Note: the PDK is modified. The flow below ran on IHP SG13G2 with a modified .lib file, in which the cells' delays, pin capacitances and power were randomly rescaled. The results are therefore not those of the original IHP SG13G2. The other PDK files (.lef, .gds, wire RC) are unchanged.

[src/rtl/s6_out_skid_if.sv]
// s6 output-stage handshake bundle: upstream z side and downstream dout side.
// master = environment around the stage, slave = the skid stage itself.
interface s6_out_skid_if #(
    parameter int DATAWIDTH = 64
);
    logic [DATAWIDTH-1:0] z;
    logic                 z_valid;
    logic                 z_ready;
    logic [DATAWIDTH-1:0] dout;
    logic                 dout_valid;
    logic                 dout_ready;

    modport master (
        output z, z_valid, dout_ready,
        input  z_ready, dout, dout_valid
    );

    modport slave (
        input  z, z_valid, dout_ready,
        output z_ready, dout, dout_valid
    );
endinterface

[src/rtl/s6_out_skid.sv]
// s6 output stage: 2-entry skid buffer, registered valid/ready, delivered-word count.
// Define Z_ACCUM_EN to add the saturating running-sum accumulator (acc, acc_clr).
module s6_out_skid #(
    parameter int DATAWIDTH = 64,
    parameter int CNTWIDTH  = 16
) (
    input  logic                clk,
    input  logic                rst,
    s6_out_skid_if.slave        s6,
    output logic [CNTWIDTH-1:0] count
`ifdef Z_ACCUM_EN
    ,
    output logic [DATAWIDTH-1:0] acc,
    input  logic                 acc_clr
`endif
);
    typedef enum logic [1:0] {
        EMPTY = 2'd0,
        ONE   = 2'd1,
        FULL  = 2'd2
    } state_t;

    state_t               r_state;
    state_t               w_next;
    logic                 r_z_ready;
    logic                 r_dout_valid;
    logic [DATAWIDTH-1:0] r_main;
    logic [DATAWIDTH-1:0] r_skid;
    logic [CNTWIDTH-1:0]  r_count;

    logic w_accept;
    logic w_deliver;
    logic w_main_from_z;
    logic w_main_from_skid;
    logic w_skid_from_z;

    assign w_accept  = s6.z_valid & r_z_ready;
    assign w_deliver = r_dout_valid & s6.dout_ready;

    // ready/valid are registered copies of the next occupancy
    always_ff @(posedge clk) begin
        if (rst) begin
            r_state      <= EMPTY;
            r_z_ready    <= 1'b1;
            r_dout_valid <= 1'b0;
        end else begin
            r_state      <= w_next;
            r_z_ready    <= (w_next != FULL);
            r_dout_valid <= (w_next != EMPTY);
        end
    end

    always_comb begin
        w_next = r_state;
        unique case (r_state)
            EMPTY: if (w_accept) w_next = ONE;
            ONE: begin
                if (w_accept && !w_deliver)
                    w_next = FULL;
                else if (!w_accept && w_deliver)
                    w_next = EMPTY;
            end
            FULL: if (w_deliver) w_next = ONE;
            default: w_next = EMPTY;
        endcase
    end

    always_comb begin
        w_main_from_z    = 1'b0;
        w_main_from_skid = 1'b0;
        w_skid_from_z    = 1'b0;
        unique case (r_state)
            EMPTY: w_main_from_z = w_accept;
            ONE: begin
                w_main_from_z = w_accept & w_deliver;
                w_skid_from_z = w_accept & ~w_deliver;
            end
            FULL: w_main_from_skid = w_deliver;
            default: ;
        endcase
    end

    always_ff @(posedge clk) begin
        if (rst) begin
            r_main  <= '0;
            r_skid  <= '0;
            r_count <= '0;
        end else begin
            if (w_main_from_z)
                r_main <= s6.z;
            else if (w_main_from_skid)
                r_main <= r_skid;
            if (w_skid_from_z)
                r_skid <= s6.z;
            if (w_deliver)
                r_count <= r_count + 1'b1;
        end
    end

    assign s6.z_ready    = r_z_ready;
    assign s6.dout_valid = r_dout_valid;
    assign s6.dout       = r_main;
    assign count         = r_count;

`ifdef Z_ACCUM_EN
    localparam logic [DATAWIDTH-1:0] ACC_MAX = {1'b0, {(DATAWIDTH-1){1'b1}}};
    localparam logic [DATAWIDTH-1:0] ACC_MIN = {1'b1, {(DATAWIDTH-1){1'b0}}};

    logic [DATAWIDTH-1:0] r_acc;
    logic [DATAWIDTH:0]   w_sum;
    logic [DATAWIDTH-1:0] w_sat;

    // one guard bit: top two bits differ only on overflow
    assign w_sum = {r_acc[DATAWIDTH-1], r_acc}
                 + {r_main[DATAWIDTH-1], r_main};

    always_comb begin
        w_sat = w_sum[DATAWIDTH-1:0];
        if (w_sum[DATAWIDTH] != w_sum[DATAWIDTH-1])
            w_sat = w_sum[DATAWIDTH] ? ACC_MIN : ACC_MAX;
    end

    always_ff @(posedge clk) begin
        if (rst)
            r_acc <= '0;
        else if (acc_clr)
            r_acc <= w_deliver ? r_main : '0;
        else if (w_deliver)
            r_acc <= w_sat;
    end

    assign acc = r_acc;
`endif
endmodule

[src/flat_wrapper.sv]
// flat-port wrapper written by rule: the top's interface ports become plain ports
module s6_out_skid_flat 
#(
    parameter int DATAWIDTH = 64,
    parameter int CNTWIDTH  = 16
)
  (clk, rst, count, s6_z, s6_z_valid, s6_dout_ready, s6_z_ready, s6_dout, s6_dout_valid);
  s6_out_skid_if #(.DATAWIDTH(DATAWIDTH)) s6_i ();
  input  logic clk;
  input  logic rst;
  output logic [CNTWIDTH-1:0] count;
  input wire logic [$bits(s6_i.z)-1:0] s6_z;
  input wire logic [$bits(s6_i.z_valid)-1:0] s6_z_valid;
  input wire logic [$bits(s6_i.dout_ready)-1:0] s6_dout_ready;
  output wire logic [$bits(s6_i.z_ready)-1:0] s6_z_ready;
  output wire logic [$bits(s6_i.dout)-1:0] s6_dout;
  output wire logic [$bits(s6_i.dout_valid)-1:0] s6_dout_valid;
  assign s6_i.z = s6_z;
  assign s6_i.z_valid = s6_z_valid;
  assign s6_i.dout_ready = s6_dout_ready;
  assign s6_z_ready = s6_i.z_ready;
  assign s6_dout = s6_i.dout;
  assign s6_dout_valid = s6_i.dout_valid;
  s6_out_skid #(.DATAWIDTH(DATAWIDTH), .CNTWIDTH(CNTWIDTH)) u_core (.clk(clk), .rst(rst), .s6(s6_i), .count(count));
endmodule
[config.mk]
export PLATFORM = ihp-sg13g2
export DESIGN_NAME = s6_out_skid_flat
export DESIGN_NICKNAME = d
export VERILOG_FILES = /design/src/rtl/s6_out_skid_if.sv /design/src/rtl/s6_out_skid.sv /design/src/flat_wrapper.sv
export SDC_FILE = /design/constraint.sdc
export NUM_CORES = 1
export LEC_CHECK = 0
export ABC_AREA = 1
export BUFFER_PORTS_ARGS = -buffer_cell sg13g2_buf_2
export CAP_MARGIN = 0
export CORE_UTILIZATION = 45
export DETAILED_ROUTE_END_ITERATION = 16
export GPL_ROUTABILITY_DRIVEN = 0
export LIB_FILES = /design/modified/sg13g2_stdcell_typ_1p20V_25C.lib
export MAX_ROUTING_LAYER = Metal4
export PLACE_DENSITY = 0.78
export SYNTH_ARGS = -nofsm -noshare
export SYNTH_HDL_FRONTEND = slang
export SYNTH_SLANG_ARGS = --single-unit
[constraint.sdc]
create_clock -name clk -period 5.3 [get_ports clk]
set_input_delay 1.06 -clock clk [delete_from_list [all_inputs] [get_ports clk]]
set_output_delay 1.06 -clock clk [all_outputs]
set_load 0.03 [all_outputs]
[ihp-sg13g2_excerpts/config.mk]
# From ihp-sg13g2/config.mk (excerpt)
# The design's config.mk overrides what is set with ?=.
export DONT_USE_CELLS += \
sg13g2_lgcp_1 \
sg13g2_sighold \
sg13g2_slgcp_1 \
sg13g2_dfrbp_2
export MIN_ROUTING_LAYER    ?= Metal2
export MAX_ROUTING_LAYER    ?= Metal5
[ihp-sg13g2_excerpts/tech.lef]
# From ihp-sg13g2/lef/sg13g2_tech.lef (excerpt)
LAYER Metal2
  TYPE ROUTING ;
  DIRECTION VERTICAL ;
  PITCH 0.48 ;
  WIDTH 0.20 ;
END Metal2
LAYER Metal3
  TYPE ROUTING ;
  DIRECTION HORIZONTAL ;
  PITCH 0.42 ;
  WIDTH 0.20 ;
END Metal3
LAYER Metal4
  TYPE ROUTING ;
  DIRECTION VERTICAL ;
  PITCH 0.48 ;
  WIDTH 0.20 ;
END Metal4
LAYER Metal5
  TYPE ROUTING ;
  DIRECTION HORIZONTAL ;
  PITCH 0.42 ;
  WIDTH 0.20 ;
END Metal5
# From ihp-sg13g2/lef/sg13g2_stdcell.lef (excerpt)
SITE CoreSite
  CLASS CORE ;
  SIZE 0.48 BY 3.78 ;
END CoreSite
[ihp-sg13g2_excerpts/setRC.tcl]
# From ihp-sg13g2/setRC.tcl (excerpt)
# kohm/um and pF/um, for estimates until the routed wires are extracted.
set_layer_rc -layer Metal2 -resistance 2.53519E-03 -capacitance 1.69121E-04
set_layer_rc -layer Metal3 -resistance 1.54329E-03 -capacitance 1.82832E-04
set_layer_rc -layer Metal4 -resistance 6.31424E-04 -capacitance 1.66454E-04
set_layer_rc -layer Metal5 -resistance 6.84051E-04 -capacitance 8.57431E-05
set_wire_rc -signal -resistance 2.07259E-03 -capacitance 1.73072E-04
set_wire_rc -clock -resistance 2.48603E-03 -capacitance 1.44812E-04
[ihp-sg13g2_excerpts/modified/cells.lib]
/* modified .lib: these are not the original PDK's values */
/* Excerpt of the modified library that the flow read. It holds, for a selection of cell families,
   the type with the most total area after synthesis of the first run. Some cells of the worst setup
   path after synthesis of the first run are included. Delay tables are given for some arcs of that
   path, cut to the rows and columns near its slews and loads. Of an arc's conditions, only those
   that set its delay on the path are kept. The other tables are samples, cut to their first index
   points. Other cells, attributes and tables are omitted. */
/* /design/modified/sg13g2_stdcell_typ_1p20V_25C.lib (modified) */
library (sg13g2_stdcell_typ_1p20V_25C) {
  delay_model : table_lookup;
  capacitive_load_unit (1,pf);
  leakage_power_unit : "1pW";
  time_unit : "1ns";
  voltage_unit : "1V";
  nom_voltage : 1.2;
  power_lut_template (POWER_7x7ds1) {
    variable_1 : input_transition_time;
    variable_2 : total_output_net_capacitance;
  }
  lu_table_template (TIMING_DELAY_7x7ds1) {
    variable_1 : input_net_transition;
    variable_2 : total_output_net_capacitance;
  }
  power_lut_template (passive_POWER_7x1ds1) {
    variable_1 : input_transition_time;
  }
  cell (sg13g2_a221oi_1) {
    area : 14.5152;
    cell_leakage_power : 142.07;
    pin (Y) {
      direction : "output";
      function : "!((A1*A2)+(B1*B2)+C1)";
      timing () {
        related_pin : "A1";
        timing_sense : negative_unate;
        timing_type : combinational;
        cell_rise (TIMING_DELAY_7x7ds1) {
          index_1 ("0.0186, 0.0966");
          index_2 ("0.001, 0.0234, 0.039");
          values ( \
            "0.124944, 0.3596, 0.520558", \
            "0.15811, 0.395226, 0.556584" \
          );
        }
      }
      internal_power () {
        related_pin : "C1";
        rise_power (POWER_7x7ds1) {
          index_1 ("0.0186, 0.0966, 0.174");
          index_2 ("0.001, 0.0234");
          values ( \
            "0.00569111, 0.00616827", \
            "0.0054723, 0.00580332", \
            "0.00567784, 0.00581088" \
          );
        }
      }
    }
    pin (A1) {
      direction : "input";
      capacitance : 0.00418284;
    }
    pin (A2) {
      direction : "input";
      capacitance : 0.00423348;
    }
    pin (B1) {
      direction : "input";
      capacitance : 0.00412359;
    }
    pin (B2) {
      direction : "input";
      capacitance : 0.00425903;
    }
    pin (C1) {
      direction : "input";
      capacitance : 0.00402682;
    }
  }
  cell (sg13g2_and2_1) {
    area : 9.072;
    cell_leakage_power : 217.424;
    pin (X) {
      direction : "output";
      function : "(A*B)";
      timing () {
        related_pin : "A";
        timing_sense : positive_unate;
        timing_type : combinational;
        cell_rise (TIMING_DELAY_7x7ds1) {
          index_1 ("0.0186, 0.0966, 0.174");
          index_2 ("0.001, 0.0234");
          values ( \
            "0.101435, 0.206675", \
            "0.150685, 0.257415", \
            "0.183005, 0.290998" \
          );
        }
      }
    }
    pin (A) {
      direction : "input";
      capacitance : 0.00266969;
    }
    pin (B) {
      direction : "input";
      capacitance : 0.00266293;
    }
  }
  cell (sg13g2_buf_1) {
    area : 7.2576;
    cell_leakage_power : 132.38;
    pin (X) {
      direction : "output";
      function : "A";
      timing () {
        related_pin : "A";
        timing_sense : positive_unate;
        timing_type : combinational;
        cell_rise (TIMING_DELAY_7x7ds1) {
          index_1 ("0.0186, 0.0966");
          index_2 ("0.001, 0.0234, 0.039");
          values ( \
            "0.0492039, 0.114162, 0.157302", \
            "0.0821446, 0.147736, 0.190946" \
          );
        }
      }
    }
    pin (A) {
      direction : "input";
      capacitance : 0.00319138;
    }
  }
  cell (sg13g2_dfrbpq_1) {
    area : 48.9888;
    cell_leakage_power : 719.828;
    pin (Q) {
      direction : "output";
      function : "IQ";
      timing () {
        related_pin : "CLK";
        timing_sense : non_unate;
        timing_type : rising_edge;
        cell_rise (TIMING_DELAY_7x7ds1) {
          index_1 ("0.0186, 0.0966");
          index_2 ("0.001, 0.0234");
          values ( \
            "0.209458, 0.296885", \
            "0.259803, 0.348001" \
          );
        }
      }
    }
    pin (CLK) {
      direction : "input";
      capacitance : 0.00265889;
      internal_power () {
        rise_power (passive_POWER_7x1ds1) {
          index_1 ("0.0186, 0.0966, 0.174");
          values ( \
            "0.0119305, 0.0115133, 0.0115419" \
          );
        }
      }
    }
    pin (D) {
      direction : "input";
      capacitance : 0.00136284;
    }
    pin (RESET_B) {
      direction : "input";
      capacitance : 0.00488319;
    }
    ff (IQ,IQN) {
      clear : "RESET_B'";
      clocked_on : "CLK";
      next_state : "D";
    }
  }
  cell (sg13g2_inv_1) {
    area : 5.4432;
    cell_leakage_power : 106.475;
    pin (Y) {
      direction : "output";
      function : "!(A)";
      timing () {
        related_pin : "A";
        timing_sense : negative_unate;
        timing_type : combinational;
        cell_rise (TIMING_DELAY_7x7ds1) {
          index_1 ("0.0186, 0.0966, 0.174");
          index_2 ("0.001, 0.0234, 0.039");
          values ( \
            "0.0361939, 0.149419, 0.225521", \
            "0.0701068, 0.224187, 0.303322", \
            "0.0870484, 0.283413, 0.371777" \
          );
        }
      }
      internal_power () {
        related_pin : "A";
        rise_power (POWER_7x7ds1) {
          index_1 ("0.0186, 0.0966");
          index_2 ("0.001, 0.0234");
          values ( \
            "0.0020498, 0.00263592", \
            "0.00204919, 0.00230965" \
          );
        }
      }
    }
    pin (A) {
      direction : "input";
      capacitance : 0.00401443;
    }
  }
  cell (sg13g2_nand2_1) {
    area : 7.2576;
    cell_leakage_power : 66.6214;
    pin (Y) {
      direction : "output";
      function : "!(A*B)";
    }
    pin (A) {
      direction : "input";
      capacitance : 0.00268391;
    }
    pin (B) {
      direction : "input";
      capacitance : 0.00276965;
    }
  }
  cell (sg13g2_nand3_1) {
    area : 9.072;
    pin (Y) {
      direction : "output";
      function : "!(A*B*C)";
      timing () {
        related_pin : "A";
        timing_sense : negative_unate;
        timing_type : combinational;
        cell_fall (TIMING_DELAY_7x7ds1) {
          index_1 ("0.0966, 0.174");
          index_2 ("0.001, 0.0234");
          values ( \
            "0.0777511, 0.243131", \
            "0.0959092, 0.282608" \
          );
        }
      }
    }
    pin (A) {
      direction : "input";
      capacitance : 0.00267819;
    }
    pin (B) {
      direction : "input";
      capacitance : 0.00279883;
    }
    pin (C) {
      direction : "input";
      capacitance : 0.00277063;
    }
  }
  cell (sg13g2_nor2_2) {
    area : 10.8864;
    pin (Y) {
      direction : "output";
      function : "!(A+B)";
      timing () {
        related_pin : "A";
        timing_sense : negative_unate;
        timing_type : combinational;
        cell_rise (TIMING_DELAY_7x7ds1) {
          index_1 ("0.0186, 0.0966, 0.174");
          index_2 ("0.001, 0.0234");
          values ( \
            "0.0535767, 0.144436", \
            "0.0853102, 0.186181", \
            "0.101443, 0.218593" \
          );
        }
      }
      timing () {
        related_pin : "B";
        timing_sense : negative_unate;
        timing_type : combinational;
        cell_rise (TIMING_DELAY_7x7ds1) {
          index_1 ("0.174, 0.3294, 0.6408");
          index_2 ("0.001, 0.0234");
          values ( \
            "0.0845186, 0.219794", \
            "0.104438, 0.278796", \
            "0.13059, 0.362467" \
          );
        }
      }
    }
    pin (A) {
      direction : "input";
      capacitance : 0.00615152;
    }
    pin (B) {
      direction : "input";
      capacitance : 0.00594058;
    }
  }
  cell (sg13g2_nor3_1) {
    area : 9.072;
    cell_leakage_power : 94.1333;
    pin (Y) {
      direction : "output";
      function : "!(A+B+C)";
    }
    pin (A) {
      direction : "input";
      capacitance : 0.00319164;
    }
    pin (B) {
      direction : "input";
      capacitance : 0.0032036;
    }
    pin (C) {
      direction : "input";
      capacitance : 0.00307269;
    }
  }
  cell (sg13g2_o21ai_1) {
    area : 9.072;
    cell_leakage_power : 145.636;
    pin (Y) {
      direction : "output";
      function : "!((A1+A2)*B1)";
      timing () {
        related_pin : "A1";
        timing_sense : negative_unate;
        timing_type : combinational;
        cell_rise (TIMING_DELAY_7x7ds1) {
          index_1 ("0.0186, 0.0966");
          index_2 ("0.001, 0.0234, 0.039");
          values ( \
            "0.100262, 0.33544, 0.496476", \
            "0.143022, 0.384048, 0.545508" \
          );
        }
      }
    }
    pin (A1) {
      direction : "input";
      capacitance : 0.00316926;
    }
    pin (A2) {
      direction : "input";
      capacitance : 0.00314016;
    }
    pin (B1) {
      direction : "input";
      capacitance : 0.00301705;
    }
  }
  cell (sg13g2_tiehi) {
    area : 7.2576;
    cell_leakage_power : 98.7124;
    pin (L_HI) {
      direction : "output";
      function : "1";
    }
  }
  cell (sg13g2_xnor2_1) {
    area : 14.5152;
    cell_leakage_power : 208.401;
    pin (Y) {
      direction : "output";
      function : "!(A^B)";
      timing () {
        related_pin : "B";
        timing_sense : positive_unate;
        timing_type : combinational;
        when : "A";
        cell_rise (TIMING_DELAY_7x7ds1) {
          index_1 ("0.0186, 0.0966, 0.174");
          index_2 ("0.001, 0.0234");
          values ( \
            "0.0796441, 0.157828", \
            "0.117387, 0.197335", \
            "0.142364, 0.223358" \
          );
        }
      }
    }
    pin (A) {
      direction : "input";
      capacitance : 0.00567801;
    }
    pin (B) {
      direction : "input";
      capacitance : 0.00513919;
    }
  }
}
Results with the modified .lib:
Yosys cells after proc, flatten, opt, wreduce, memory -nomap -nowiden
Cells that the tools add are included.
Widths: inputs -> output; s select.
{"block": "classes", "multipliers": 0, "div": 0, "n_eq_ne": 3, "shifts": 0, "mux": 10, "order_cmp": 0, "add_sub_neg": 1, "n_reduce_logical": 7, "bitwise": 5}
{"operator": "$mux 64", "count": 2}
{"operator": "$add 16x1->16 const B", "count": 1}
{"operator": "$mux 2", "count": 4}
{"operator": "$pmux 2 s3", "count": 1}
{"operator": "$and 1x1->1", "count": 4}
{"operator": "$reduce_bool 2->1", "count": 2}
{"operator": "$eq 2x1->1 const B", "count": 1}
{"operator": "$eq 2x2->1 const B", "count": 1}
{"operator": "$logic_and 1x1->1", "count": 2}
{"operator": "$logic_not 1->1", "count": 2}
{"operator": "$logic_not 2->1", "count": 1}
{"operator": "$mux 1", "count": 2}
{"operator": "$ne 2x2->1 const B", "count": 1}
{"operator": "$pmux 1 s2", "count": 1}
{"operator": "$not 1->1", "count": 1}
{"block": "totals", "latch_bits": 0, "memories": 0, "romBits": 0, "reg_bits": 148, "mem_bits_rw": 0, "wordCells": 32, "in_bits": 68}

Depth between registers and ports, before layout
Gate-level depths: netlist of the first run.
{"block": "depth", "depth_word": 7, "ltp_mapped": 11, "mapped_depth_nobuf": 11}

Worst setup path after synthesis of the first run
Ideal clock, no wire load.
{"block": "synth_path", "path_type": "input to register", "start": "input port s6_dout_ready", "end": "register u_core.r_count[13], in the netlist u_core.count[13]", "stages": 10, "required_time_ns": 5.127, "path_slack_ns": 2.601, "arrival_ns": 2.526, "setup_ns": 0.173, "path_cell_list": "nand2_2 -> nor2_2 -> nand4_1 -> nor2b_2 -> nand4_1 -> nor2b_2 -> nand3_1 -> nor2_2 -> xnor2_1 -> nor2_1"}
{"block": "synth_between", "elab_chain_cells": 1}
{"item": "start, declared", "line": "flat_wrapper.sv:14", "rtl": "input wire logic [$bits(s6_i.dout_ready)-1:0] s6_dout_ready;"}
{"item": "$and 1x1->1", "line": "s6_out_skid.sv:38", "rtl": "assign w_deliver = r_dout_valid & s6.dout_ready;"}
{"item": "end signal, assigned", "line": "s6_out_skid.sv:96", "rtl": "r_count <= r_count + 1'b1;"}
{"item": "end, declared", "line": "s6_out_skid.sv:29", "rtl": "logic [CNTWIDTH-1:0] r_count;"}
Every way passes these cells.
A chain may end at the register's enable or synchronous reset.

Worst setup path after layout of the first run
{"block": "layout_path", "start": "input port s6_dout_ready", "end": "register u_core.r_main[29], in the netlist u_core.s6.dout[29]"}
{"block": "layout_between", "elab_chain_cells": 4}
{"item": "$and 1x1->1 *", "line": "s6_out_skid.sv:38"}
{"item": "$and 1x1->1", "line": "s6_out_skid.sv:75", "rtl": "w_main_from_z = w_accept & w_deliver;"}
{"item": "$pmux 1 s2", "line": "s6_out_skid.sv:72", "rtl": "unique case (r_state)"}
{"item": "$mux 64 / $reduce_bool 2->1 (equally long branches)"}
{"item": "end signal, assigned", "line": "s6_out_skid.sv:90", "rtl": "r_main <= s6.z;"}
{"item": "end signal, assigned", "line": "s6_out_skid.sv:92", "rtl": "r_main <= r_skid;"}
{"item": "end, declared", "line": "s6_out_skid.sv:27", "rtl": "logic [DATAWIDTH-1:0] r_main;"}
Mark *: on every way between the ends. The rest lies on a longest branch, timed or not.

The excerpt's cells in the synthesized netlist of the first run
{"cell_type": "dfrbpq_1", "count": 148, "area_um2": 7250.3}
{"cell_type": "a221oi_1", "count": 64, "area_um2": 929.0}
{"cell_type": "inv_1", "count": 147, "area_um2": 800.2}
{"cell_type": "nor3_1", "count": 71, "area_um2": 644.1}
{"cell_type": "o21ai_1", "count": 65, "area_um2": 589.7}
{"cell_type": "buf_1", "count": 58, "area_um2": 420.9}
{"cell_type": "nand2_1", "count": 17, "area_um2": 123.4}
{"cell_type": "nand3_1", "count": 4, "area_um2": 36.3}
{"cell_type": "nor2_2", "count": 2, "area_um2": 21.8}
{"cell_type": "xnor2_1", "count": 1, "area_um2": 14.5}
{"cell_type": "and2_1", "count": 1, "area_um2": 9.1}
{"cell_type": "tiehi", "count": 1, "area_um2": 7.3}
{"cell_type": "other types (7)", "count": 163, "area_um2": 1359.0}
{"cell_type": "total", "count": 742, "area_um2": 12205.5}

Slew, load and delay along the worst setup path after synthesis of the first run
Ideal clock, no wire load.
{"block": "synth_path_start", "path_type": "input to register", "input_arrival_ns": 1.0600}
{"cell_type": "nand2_2", "arc": "B -> Y", "edges": "rise -> fall", "input_slew_ns": 0.0000, "fanout": 5, "output_load_pF": 0.0184, "arc_delay_ns": 0.0724, "t_out_ns": 1.1324}
{"cell_type": "nor2_2", "arc": "A -> Y", "edges": "fall -> rise", "input_slew_ns": 0.1062, "fanout": 4, "output_load_pF": 0.0118, "arc_delay_ns": 0.1368, "t_out_ns": 1.2692}
{"cell_type": "nand4_1", "arc": "A -> Y", "edges": "rise -> fall", "input_slew_ns": 0.1039, "fanout": 3, "output_load_pF": 0.0127, "arc_delay_ns": 0.2052, "t_out_ns": 1.4745}
{"cell_type": "nor2b_2", "arc": "A -> Y", "edges": "fall -> rise", "input_slew_ns": 0.2147, "fanout": 4, "output_load_pF": 0.0107, "arc_delay_ns": 0.1422, "t_out_ns": 1.6167}
{"cell_type": "nand4_1", "arc": "A -> Y", "edges": "rise -> fall", "input_slew_ns": 0.1240, "fanout": 4, "output_load_pF": 0.0157, "arc_delay_ns": 0.2415, "t_out_ns": 1.8582}
{"cell_type": "nor2b_2", "arc": "A -> Y", "edges": "fall -> rise", "input_slew_ns": 0.2474, "fanout": 3, "output_load_pF": 0.0080, "arc_delay_ns": 0.1336, "t_out_ns": 1.9918}
{"cell_type": "nand3_1", "arc": "A -> Y", "edges": "rise -> fall", "input_slew_ns": 0.1160, "fanout": 4, "output_load_pF": 0.0185, "arc_delay_ns": 0.2158, "t_out_ns": 2.2076}
{"cell_type": "nor2_2", "arc": "B -> Y", "edges": "fall -> rise", "input_slew_ns": 0.2154, "fanout": 2, "output_load_pF": 0.0073, "arc_delay_ns": 0.1306, "t_out_ns": 2.3382}
{"cell_type": "xnor2_1", "arc": "B -> Y", "edges": "rise -> rise", "input_slew_ns": 0.1089, "fanout": 1, "output_load_pF": 0.0032, "arc_delay_ns": 0.1291, "t_out_ns": 2.4674}
{"cell_type": "nor2_1", "arc": "B -> Y", "edges": "rise -> fall", "input_slew_ns": 0.0913, "fanout": 1, "output_load_pF": 0.0014, "arc_delay_ns": 0.0585, "t_out_ns": 2.5258}
{"block": "synth_path_end", "arrival_ns": 2.5258, "required_time_ns": 5.1273, "path_slack_ns": 2.6014}

Results with the modified .lib:
==> results.yml, run 1 <==
status:
  status: "complete, but fails checks"
  violations: "max-fanout violations"
grt:
  antenna_found_initial: 0
  grt_pass1_vias: 6099
  grt_pass1_wl_mm: 38.7
  grt_max_degree: 17
  grt_usage: 0.114
  globalRouteOverflowTotal: 0
floorplanning:
  core_area_um2: 26700
  die_w_um: 200
  dieArea_um2: 39900
  taps: 0
  rows: 43
  die_y_um: 200
  num_io_pins: 150
  start_util: 0.457
clocking:
  cts.path.max_buffers: 3
  clk-insertion-delay-late_ns: 0.42
  clk_pin_slew_worst_paths_ns: 0.02
  root_buffer: "buf_8"
  cts_buffers: 49
  postCtsSetupBuffers: 0
  cts_hold_buf: 0
  cts_resized: 0
  cts_tree: "built"
  h-tree-depth: 5
  numClockSinks: 148
routing:
  vias_per_cell: 5.19
  dr_wl_metal3_mm: 10.1
  drt-total-wl_mm: 24.4
  drtAntennaViolNets: 0
  wl_per_cell_um: 21.7
  top_layer: "Metal4"
  wl_metal2_mm: 13.8
  wl_metal4_um: 407
  drtIter0Drc: 333
  drc: 0
  first_pass_iters: 5
  vias: 5822
finish:
  fillers: 1436
  fin_area_um2: 16400
  areaGrowthSynthToFinish_pct: 34.2
  n_antenna_cell: 0
  drive_gt1_frac: 0.182
  final_nets: 1180
sta:
  timing.fmax_ghz: 0.360
  fin_setup_tns_ns: 0
  grt_setup_unrepaired: "false"
  final-max-slew-violation-count: 0
  setup_viol: 0
  hold_viol_final: 0
  worstMarginPinSlew_ns: 0.366
  skew_ns: 0.00417
  finalCriticalPeriod_ns: 2.78
  drv_fanout: 1
  post-route-period-util: 0.524
  relSlewSlack: 0.854
worst_setup_path:
  rrSetupSlack_ns: 2.93
  critPathLaunchType: "primary input"
  worstSetupPathType: "primary input to register"
  worstPathRequired_ns: 5.54
  cp_common_cell: "buf_1"
  r2r-end: "u_core.s6.dout[29]"
  critical_path_peak_fanout: 8
  arrival_ns: 3.02
  cp-end-kind: "register"
  rr_startpoint: "u_core.s6.dout_valid"
  crit_chain: "buf_2, nand2_2, nand2_1, nand4_1, inv_1, buf_1, buf_1, buf_1, buf_1, nor3_1, a221oi_1, nor2_1"
  cpPeakStageDelay_ns: 0.33
  crit_slowest_cell: "inv_1"
  startpoint: "s6_dout_ready"
  crit_end: "u_core.s6.dout[29]"
  r2r_cells: 11
power_and_ir_drop:
  ir_drop_uv: 1880
  p_per_area_nw_per_um2: 231
  leakage_nw: 1150
logic_synthesis:
  synth-compound-area-share: 0.178
  netlist_top_cells_count: "148 x dfrbpq_1, 147 x inv_1, 77 x nor2_1"
  ys_warn_count: 1
  synth_comb_area_leader: "compound AO/OA/AOI/OAI gates"
  yosysTopAreaCellShare: 0.594
  ys_types: 19
  synth_area_leaders: "dfrbpq_1 59%, a221oi_1 7.6%, inv_1 6.6%"
  ys_seq_area_frac: 0.594
  syn_area_um2: 12200
  synth-xor-area-share: 0.00119
  synthSimpleGateAreaFrac: 0.126
  yosys.area.top_type: "dfrbpq_1"
  synthMuxAreaShare: 0
  post-synth-top-count-cell: "dfrbpq_1"
  synth_seq_cells: 148
  avgSynthCellArea_um2: 16.4
  synthFlopType: "dfrbpq_1"
  netlist_instances: 742
worst_hold_path:
  hold_path.class: "register to register"
  hold_depth: 2
place:
  hpwl_mm: 18.9
  io_buffer_count: 149
  dpl_cell_area_um2: 14800
run:
  cap_violations: 0
-- stage by stage --
| step | worst slack (ns) | util | hold slack [ns] | power (mW) | instances |
|---|---|---|---|---|---|
| 2_1_floorplan | 2.60 | - | 0.403 | 2.02 | 889 |
| 3_3_place_gp | 2.25 | 0.554 | 0.419 | 2.13 | 1061 |
| 3_5_place_dp | 2.15 | 0.554 | 0.423 | 2.14 | 1061 |
| 4_1_cts | 2.62 | 0.614 | 0.430 | 3.81 | 1122 |
| 5_1_grt | 2.38 | 0.614 | 0.453 | 3.90 | 1122 |
| 6_report | 2.52 | 0.614 | 0.435 | 3.79 | 1122 |
-- worst min-delay path by stage --
stage                       from            endpoint  slack, ns
2_1_floorplan  u_core.r_skid[47]   u_core.r_skid[47]       0.40
6_report        u_core.r_skid[9]    u_core.r_skid[9]       0.43
3_3_place_gp   u_core.r_skid[12]   u_core.r_skid[12]       0.42
5_1_grt        u_core.r_skid[16]   u_core.r_skid[16]       0.45
3_5_place_dp   u_core.r_skid[12]   u_core.r_skid[12]       0.42
4_1_cts        u_core.r_skid[21]  u_core.s6.dout[21]       0.43
-- critical path, delay by kind of cell --
kind	cells	cell delay [ns]
AND/OR/NAND/NOR	5	0.51
AO/OA/AOI/OAI	1	0.13
buffers and inverters	6	1.31
-- cell usage in the layout, fill, tap and decap left out --
cell      instances
xnor2_1           1
a21oi_1          72
buf_1            93
and2_1            1
dfrbpq_1        148
a221oi_1         64
inv_1           147
nor2b_2           3
buf_16           16
nand2b_1          4
nand3_1           4
buf_2           149
buf_8            33
nor3_1           71
nand2_2           1
tiehi           148
nor2b_1           2
nand2_1          17
nor2_1           77
nand4_1           4
nor2_2            2
o21ai_1          65
-- final cells by class --
cell class	instances	area, um2	share of cell area
clock buffer	61	1590	0.0971
multi-input combinational	388	3730	0.227
timing repair buffer	230	1940	0.118
tie	148	1070	0.0656
sequential	148	7250	0.443
inverter	147	800	0.0488
-- report_power, final --
part           total, mW  switching, mW  internal [mW]
Clock               1.66          0.448           1.21
Sequential          1.80         0.0364           1.76
Combinational      0.330          0.196          0.135
-- cell families (layout without fill, tap and decap cells) --
kind of cell           count (synthesis)  in the layout
flip-flops                           148            148
XOR/XNOR                               1              1
other                                  1            148
buffers and inverters                205            438
AO/OA/AOI/OAI                        201            201
AND/OR/NAND/NOR                      186            186
-- per-layer routing --
| layer | track usage | vias up |
|---|---|---|
| Metal1 | - | 3214 |
| Metal2 | 0.214 | 2527 |
| Metal3 | 0.124 | 81 |
| Metal4 | 0 | 0 |
| Metal5 | - | - |
-- registers in the layout, indices dropped and copies added (netlist names) --
register	flops
u_core.s6.dout	64
u_core.count	16
u_core.r_state	2
u_core.s6.dout_valid	1
u_core.r_skid	64
u_core.s6.z_ready	1
(Power assumes the default switching activity.)
==> run 2, diff against run 1 <==
==> constraint.sdc (replaced) <==
create_clock -name clk -period 2.85 [get_ports clk]
set_input_delay 0.57 -clock clk [delete_from_list [all_inputs] [get_ports clk]]
set_output_delay 0.57 -clock clk [all_outputs]
set_load 0.03 [all_outputs]
Results with the modified .lib:
==> run 2 against run 1 <==
Effect of this change:
- the flow still finishes with violations (max-fanout violations)
- clock skew up 0.0022 ns
- clock-buffer cell count unchanged
- non-clock buffer count up 20
- sequential share of layout area is 0.56 points lower
==> results.yml, run 2 (same netlist as run 1, synthesis figures left out) <==
clocking:
  clk_pin_slew_worst_paths_ns: 0.03
  cts.path.max_buffers: 3
  h-tree-depth: 5
  cts_hold_buf: 0
  cts_resized: 0
  numClockSinks: 148
  cts_tree: "built"
  cts_buffers: 49
  clk-insertion-delay-late_ns: 0.42
  postCtsSetupBuffers: 0
  root_buffer: "buf_8"
finish:
  final_common_cell: "buf_2"
  areaGrowthSynthToFinish_pct: 35.9
  n_antenna_cell: 0
  final_cell_mix: "154 x buf_2, 148 x dfrbpq_1, 148 x tiehi"
  final_nets: 1200
  drive_gt1_frac: 0.187
  fin_area_um2: 16600
worst_setup_path:
  worstPathRequired_ns: 3.09
  path_buf_inv: 0
  critPathLaunchType: "register"
  crit_slowest_cell: "nand4_1"
  cp-end-kind: "register"
  worstSetupPathType: "register to register"
  cpPeakStageDelay_ns: 0.30
  critical_path.top_delay_family: "simple AND/OR/NAND/NOR gates"
  arrival_ns: 2.46
  critical_path_peak_fanout: 4
  crit_chain: "nand2_1, nor2_2, nand4_1, nor2b_2, nand4_1, nor2b_2, nand3_1, nor2_2, xnor2_1, nor2_1"
sta:
  setup_viol: 0
  hold_viol_final: 0
  worstMarginPinSlew_ns: 0.429
  post-route-period-util: 0.779
  drv_fanout: 1
  setup_slack_ns: 0.631
  grt_setup_unrepaired: "false"
  relSlewSlack: 0.829
  skew_ns: 0.00641
  finalCriticalPeriod_ns: 2.22
  timing.fmax_ghz: 0.451
  final-max-slew-violation-count: 0
  fin_setup_tns_ns: 0
worst_hold_path:
  hold_path.class: "register to register"
floorplanning:
  die_w_um: 200
  start_util: 0.457
  rows: 43
  num_io_pins: 150
  core_area_um2: 26700
  die_y_um: 200
  taps: 0
  dieArea_um2: 39900
run:
  cap_violations: 0
power_and_ir_drop:
  p_seq_frac: 0.473
  p_clk_frac: 0.436
  switching_share: 0.180
  leakage_nw: 1150
  p_int_mw: 5.80
  ir_drop_uv: 13300
  p_per_area_nw_per_um2: 426
  combPwrFrac: 0.091
  p_switching_mw: 1.27
grt:
  grt_pass1_vias: 6103
  grt_pass1_wl_mm: 39.9
  grt_max_degree: 17
  globalRouteOverflowTotal: 0
  antenna_found_initial: 0
  grt_usage: 0.119
status:
  violations: "max-fanout violations"
  status: "complete, but fails checks"
place:
  hpwl_mm: 19.5
  dpl_worst_slack_ns: 0.261
  io_buffer_count: 149
  dpl_cell_area_um2: 15000
routing:
  first_pass_iters: 4
  drtAntennaViolNets: 0
  vias: 6012
  drc: 0
  wl_per_cell_um: 22.1
  vias_per_cell: 5.26
  drt-total-wl_mm: 25.3
  drtIter0Drc: 340
## run 2: final timing paths
| kind | slack [ns] | from | cells after the start | to |
|---|---|---|---|---|
| worst max-delay path | 0.63 | u_core.count[0] | 10 | u_core.count[13] |
| worst min-delay path | 0.43 | u_core.r_skid[47] | 2 | u_core.r_skid[47] |
| worst max register to register | 0.63 | u_core.count[0] | 10 | u_core.count[13] |
| worst min register to register | 0.43 | u_core.r_skid[47] | 2 | u_core.r_skid[47] |
## run 2: worst register-to-register path, stage by stage (launching register included)
cell and delay, ns:
dfrbpq_1 0.29, nand2_1 0.10, nor2_2 0.14, nand4_1 0.26, nor2b_2 0.16, nand4_1 0.30
nor2b_2 0.17, nand3_1 0.26, nor2_2 0.16, xnor2_1 0.14, nor2_1 0.07
## run 2: layout make-up
type,instances,area (um2)
sequential,148,7250
inverter,147,800
tie,148,1070
fill,1369,10100
timing repair buffer,250,2150
clock buffer,61,1590
multi-input combinational,388,3730
## run 2: power groups by stage
stage               logic (mW)  registers [mW]  clock network (mW)
global placement         0.624            3.36                   0
finish                   0.645            3.34                3.08
detailed placement       0.639            3.37                   0
floorplan                0.328            3.42                   0
CTS                      0.645            3.34                3.12
global route             0.709            3.35                3.22
## run 2: layer usage
metal | GRT usage | part of all wire | wire [um]
Metal3 | 0.123 | 0.40 | 10200
Metal4 | 0 | 0.023 | 575
Metal2 | 0.233 | 0.57 | 14500
Metal5 | - | 0 | 0
## run 2: metrics by stage
step / instances / power (mW) / hold WS [ns] / util
after floorplan: 889 / 3.75 / 0.403 / -
after global placement: 1080 / 3.99 / 0.417 / 0.562
after detailed placement: 1081 / 4.01 / 0.424 / 0.562
after CTS: 1142 / 7.11 / 0.418 / 0.622
after global routing: 1142 / 7.29 / 0.415 / 0.622
final: 1142 / 7.07 / 0.432 / 0.622
==> run 3, diff against run 2 <==
--- a/config.mk
+++ b/config.mk
@@ -13,7 +13,7 @@
 export GPL_ROUTABILITY_DRIVEN = 0
 export LIB_FILES = /design/modified/sg13g2_stdcell_typ_1p20V_25C.lib
 export MAX_ROUTING_LAYER = Metal4
-export PLACE_DENSITY = 0.78
+export PLACE_DENSITY = 0.81
 export SYNTH_ARGS = -nofsm -noshare
 export SYNTH_HDL_FRONTEND = slang
 export SYNTH_SLANG_ARGS = --single-unit
==> constraint.sdc (replaced) <==
create_clock -name clk -period 1.96 [get_ports clk]
set_input_delay 0.392 -clock clk [delete_from_list [all_inputs] [get_ports clk]]
set_output_delay 0.392 -clock clk [all_outputs]
set_load 0.03 [all_outputs]
Results with the modified .lib:
==> run 3 against run 2 <==
Effect of this change:
- the flow still finishes with violations (max-fanout violations)
- sequential power rose by 46%
- worst setup slack lost 0.47 ns
- critical endpoint unchanged
- die area unchanged
- clock power increased by 46%
- largest cell class unchanged
- first-iteration DRC count down 14%
==> results.yml, run 3 (same netlist as run 1, synthesis figures left out) <==
clocking:
  cts_buffers: 49
  root_buffer: "buf_8"
  clk-insertion-delay-late_ns: 0.43
  h-tree-depth: 5
  cts_tree: "built"
  cts_hold_buf: 0
  cts.path.max_buffers: 3
  numClockSinks: 148
  clk_pin_slew_worst_paths_ns: 0.03
sta:
  final-max-slew-violation-count: 0
  grt_setup_unrepaired: "false"
  finalCriticalPeriod_ns: 1.80
  worstMarginPinSlew_ns: 0.235
  fin_setup_tns_ns: 0
  setup_viol: 0
  drv_fanout: 1
  hold_viol_final: 0
  post-route-period-util: 0.916
  fin_hold_ws_ns: 0.227
  skew_ns: 0.0110
  timing.fmax_ghz: 0.557
  relSlewSlack: 0.906
routing:
  first_pass_iters: 5
  drtIter0Drc: 292
  drt-total-wl_mm: 24.6
  wl_per_cell_um: 21.3
  drtAntennaViolNets: 0
  vias_per_cell: 5.12
  drc: 0
  vias: 5916
floorplanning:
  rows: 43
  die_y_um: 200
  num_io_pins: 150
  start_util: 0.457
  dieArea_um2: 39900
  core_area_um2: 26700
  taps: 0
  die_w_um: 200
status:
  status: "complete, but fails checks"
  violations: "max-fanout violations"
finish:
  drive_gt1_frac: 0.215
  n_antenna_cell: 0
  final_common_cell: "buf_2"
  fillers: 1331
  final_nets: 1212
  final_cell_mix: "168 x buf_2, 148 x tiehi, 147 x inv_1"
  instances_no_fill: 1155
  areaGrowthSynthToFinish_pct: 38.2
  fin_area_um2: 16900
grt:
  grt_pass1_wl_mm: 39.5
  grt_usage: 0.116
  use_metal2: 0.217
  antenna_found_initial: 0
  metal4_usage: 0
  grt_max_degree: 17
  grt_pass1_vias: 6161
  grt_busiest_layer: "Metal2"
  grt_util_metal3: 0.129
  globalRouteOverflowTotal: 0
place:
  dpl_cell_area_um2: 15200
  io_buffer_count: 149
  hpwl_mm: 19.2
  dpl.cell_count: 1090
power_and_ir_drop:
  p_per_area_nw_per_um2: 612
  leakage_nw: 1140
  ir_drop_uv: 9290
worst_setup_path:
  arrival_ns: 2.04
  worstPathRequired_ns: 2.21
  critPathLaunchType: "register"
  cp-end-kind: "register"
  worstSetupPathType: "register to register"
  critical_path_peak_fanout: 4
run:
  cap_violations: 0
worst_hold_path:
  hold_path.class: "primary input to register"
-- run 3: changes by cell type in the layout (fill, tap and decap cells not counted), moves of 3 or more --
cell | previous run | this run
buf_1 | 103 | 87
buf_2 | 154 | 168
buf_4 | 3 | 14
buf_8 | 35 | 39
dfrbpq_1 | 148 | 145
dfrbpq_2 | 0 | 3
-- run 3: timing repair --
item                                    CTS  global route
gates resized for setup                   0             3
hold endpoints to repair                  0             0
endpoints found under the setup margin    0            25
setup buffers                             0             3
-- run 3: per-stage QoR --
stage          utilization  total power, mW  worst slack (ns)
2_1_floorplan            -             5.46           -0.0627
3_3_place_gp         0.571             5.84           -0.0565
3_5_place_dp         0.571             5.87            -0.104
4_1_cts              0.631             10.4            0.0702
5_1_grt              0.632             10.6           0.00927
6_report             0.632             10.3             0.165
-- run 3: per-layer routing --
layer   routed length, um  share of wire
Metal5                  0              0
Metal4                468          0.019
Metal3              10200           0.41
Metal2              13900           0.57
-- run 3: path summary, 6_finish.rpt --
| kind | startpoint | endpoint | slack, ns | depth (start not counted) |
|---|---|---|---|---|
| hold / removal | rst | u_core.s6.dout[49] | 0.23 | 2 |
| setup reg to reg | u_core.s6.dout_valid | u_core.count[13] | 0.16 | 12 |
| setup / recovery | u_core.s6.dout_valid | u_core.count[13] | 0.16 | 12 |
| hold reg to reg | u_core.r_skid[30] | u_core.r_skid[30] | 0.43 | 2 |
-- run 3: final cells by class --
class                      instances  area, um2  area share
timing repair buffer             262       2410       0.143
tie                              148       1070      0.0637
inverter                         147        800      0.0474
sequential                       148       7260       0.430
clock buffer                      62       1600      0.0948
multi-input combinational        388       3730       0.221
-- run 3: power by group --
group          internal (mW)  total, mW  switching, mW
clock network           3.28       4.49           1.21
logic                  0.433      0.974          0.541
registers               4.76       4.86         0.0976
total                   8.48       10.3           1.84
-- run 3: worst max-delay path, cell delays in order, from the launching register on --
cell and delay (ns):
dfrbpq_2 0.26, nand2_2 0.07, nor2_2 0.11, nand4_1 0.22
nor2b_2 0.12, nand4_1 0.13, buf_2 0.12, nor2b_2 0.09
nand3_1 0.11, buf_4 0.11, nor2_2 0.09, xnor2_1 0.13
nor2_1 0.06
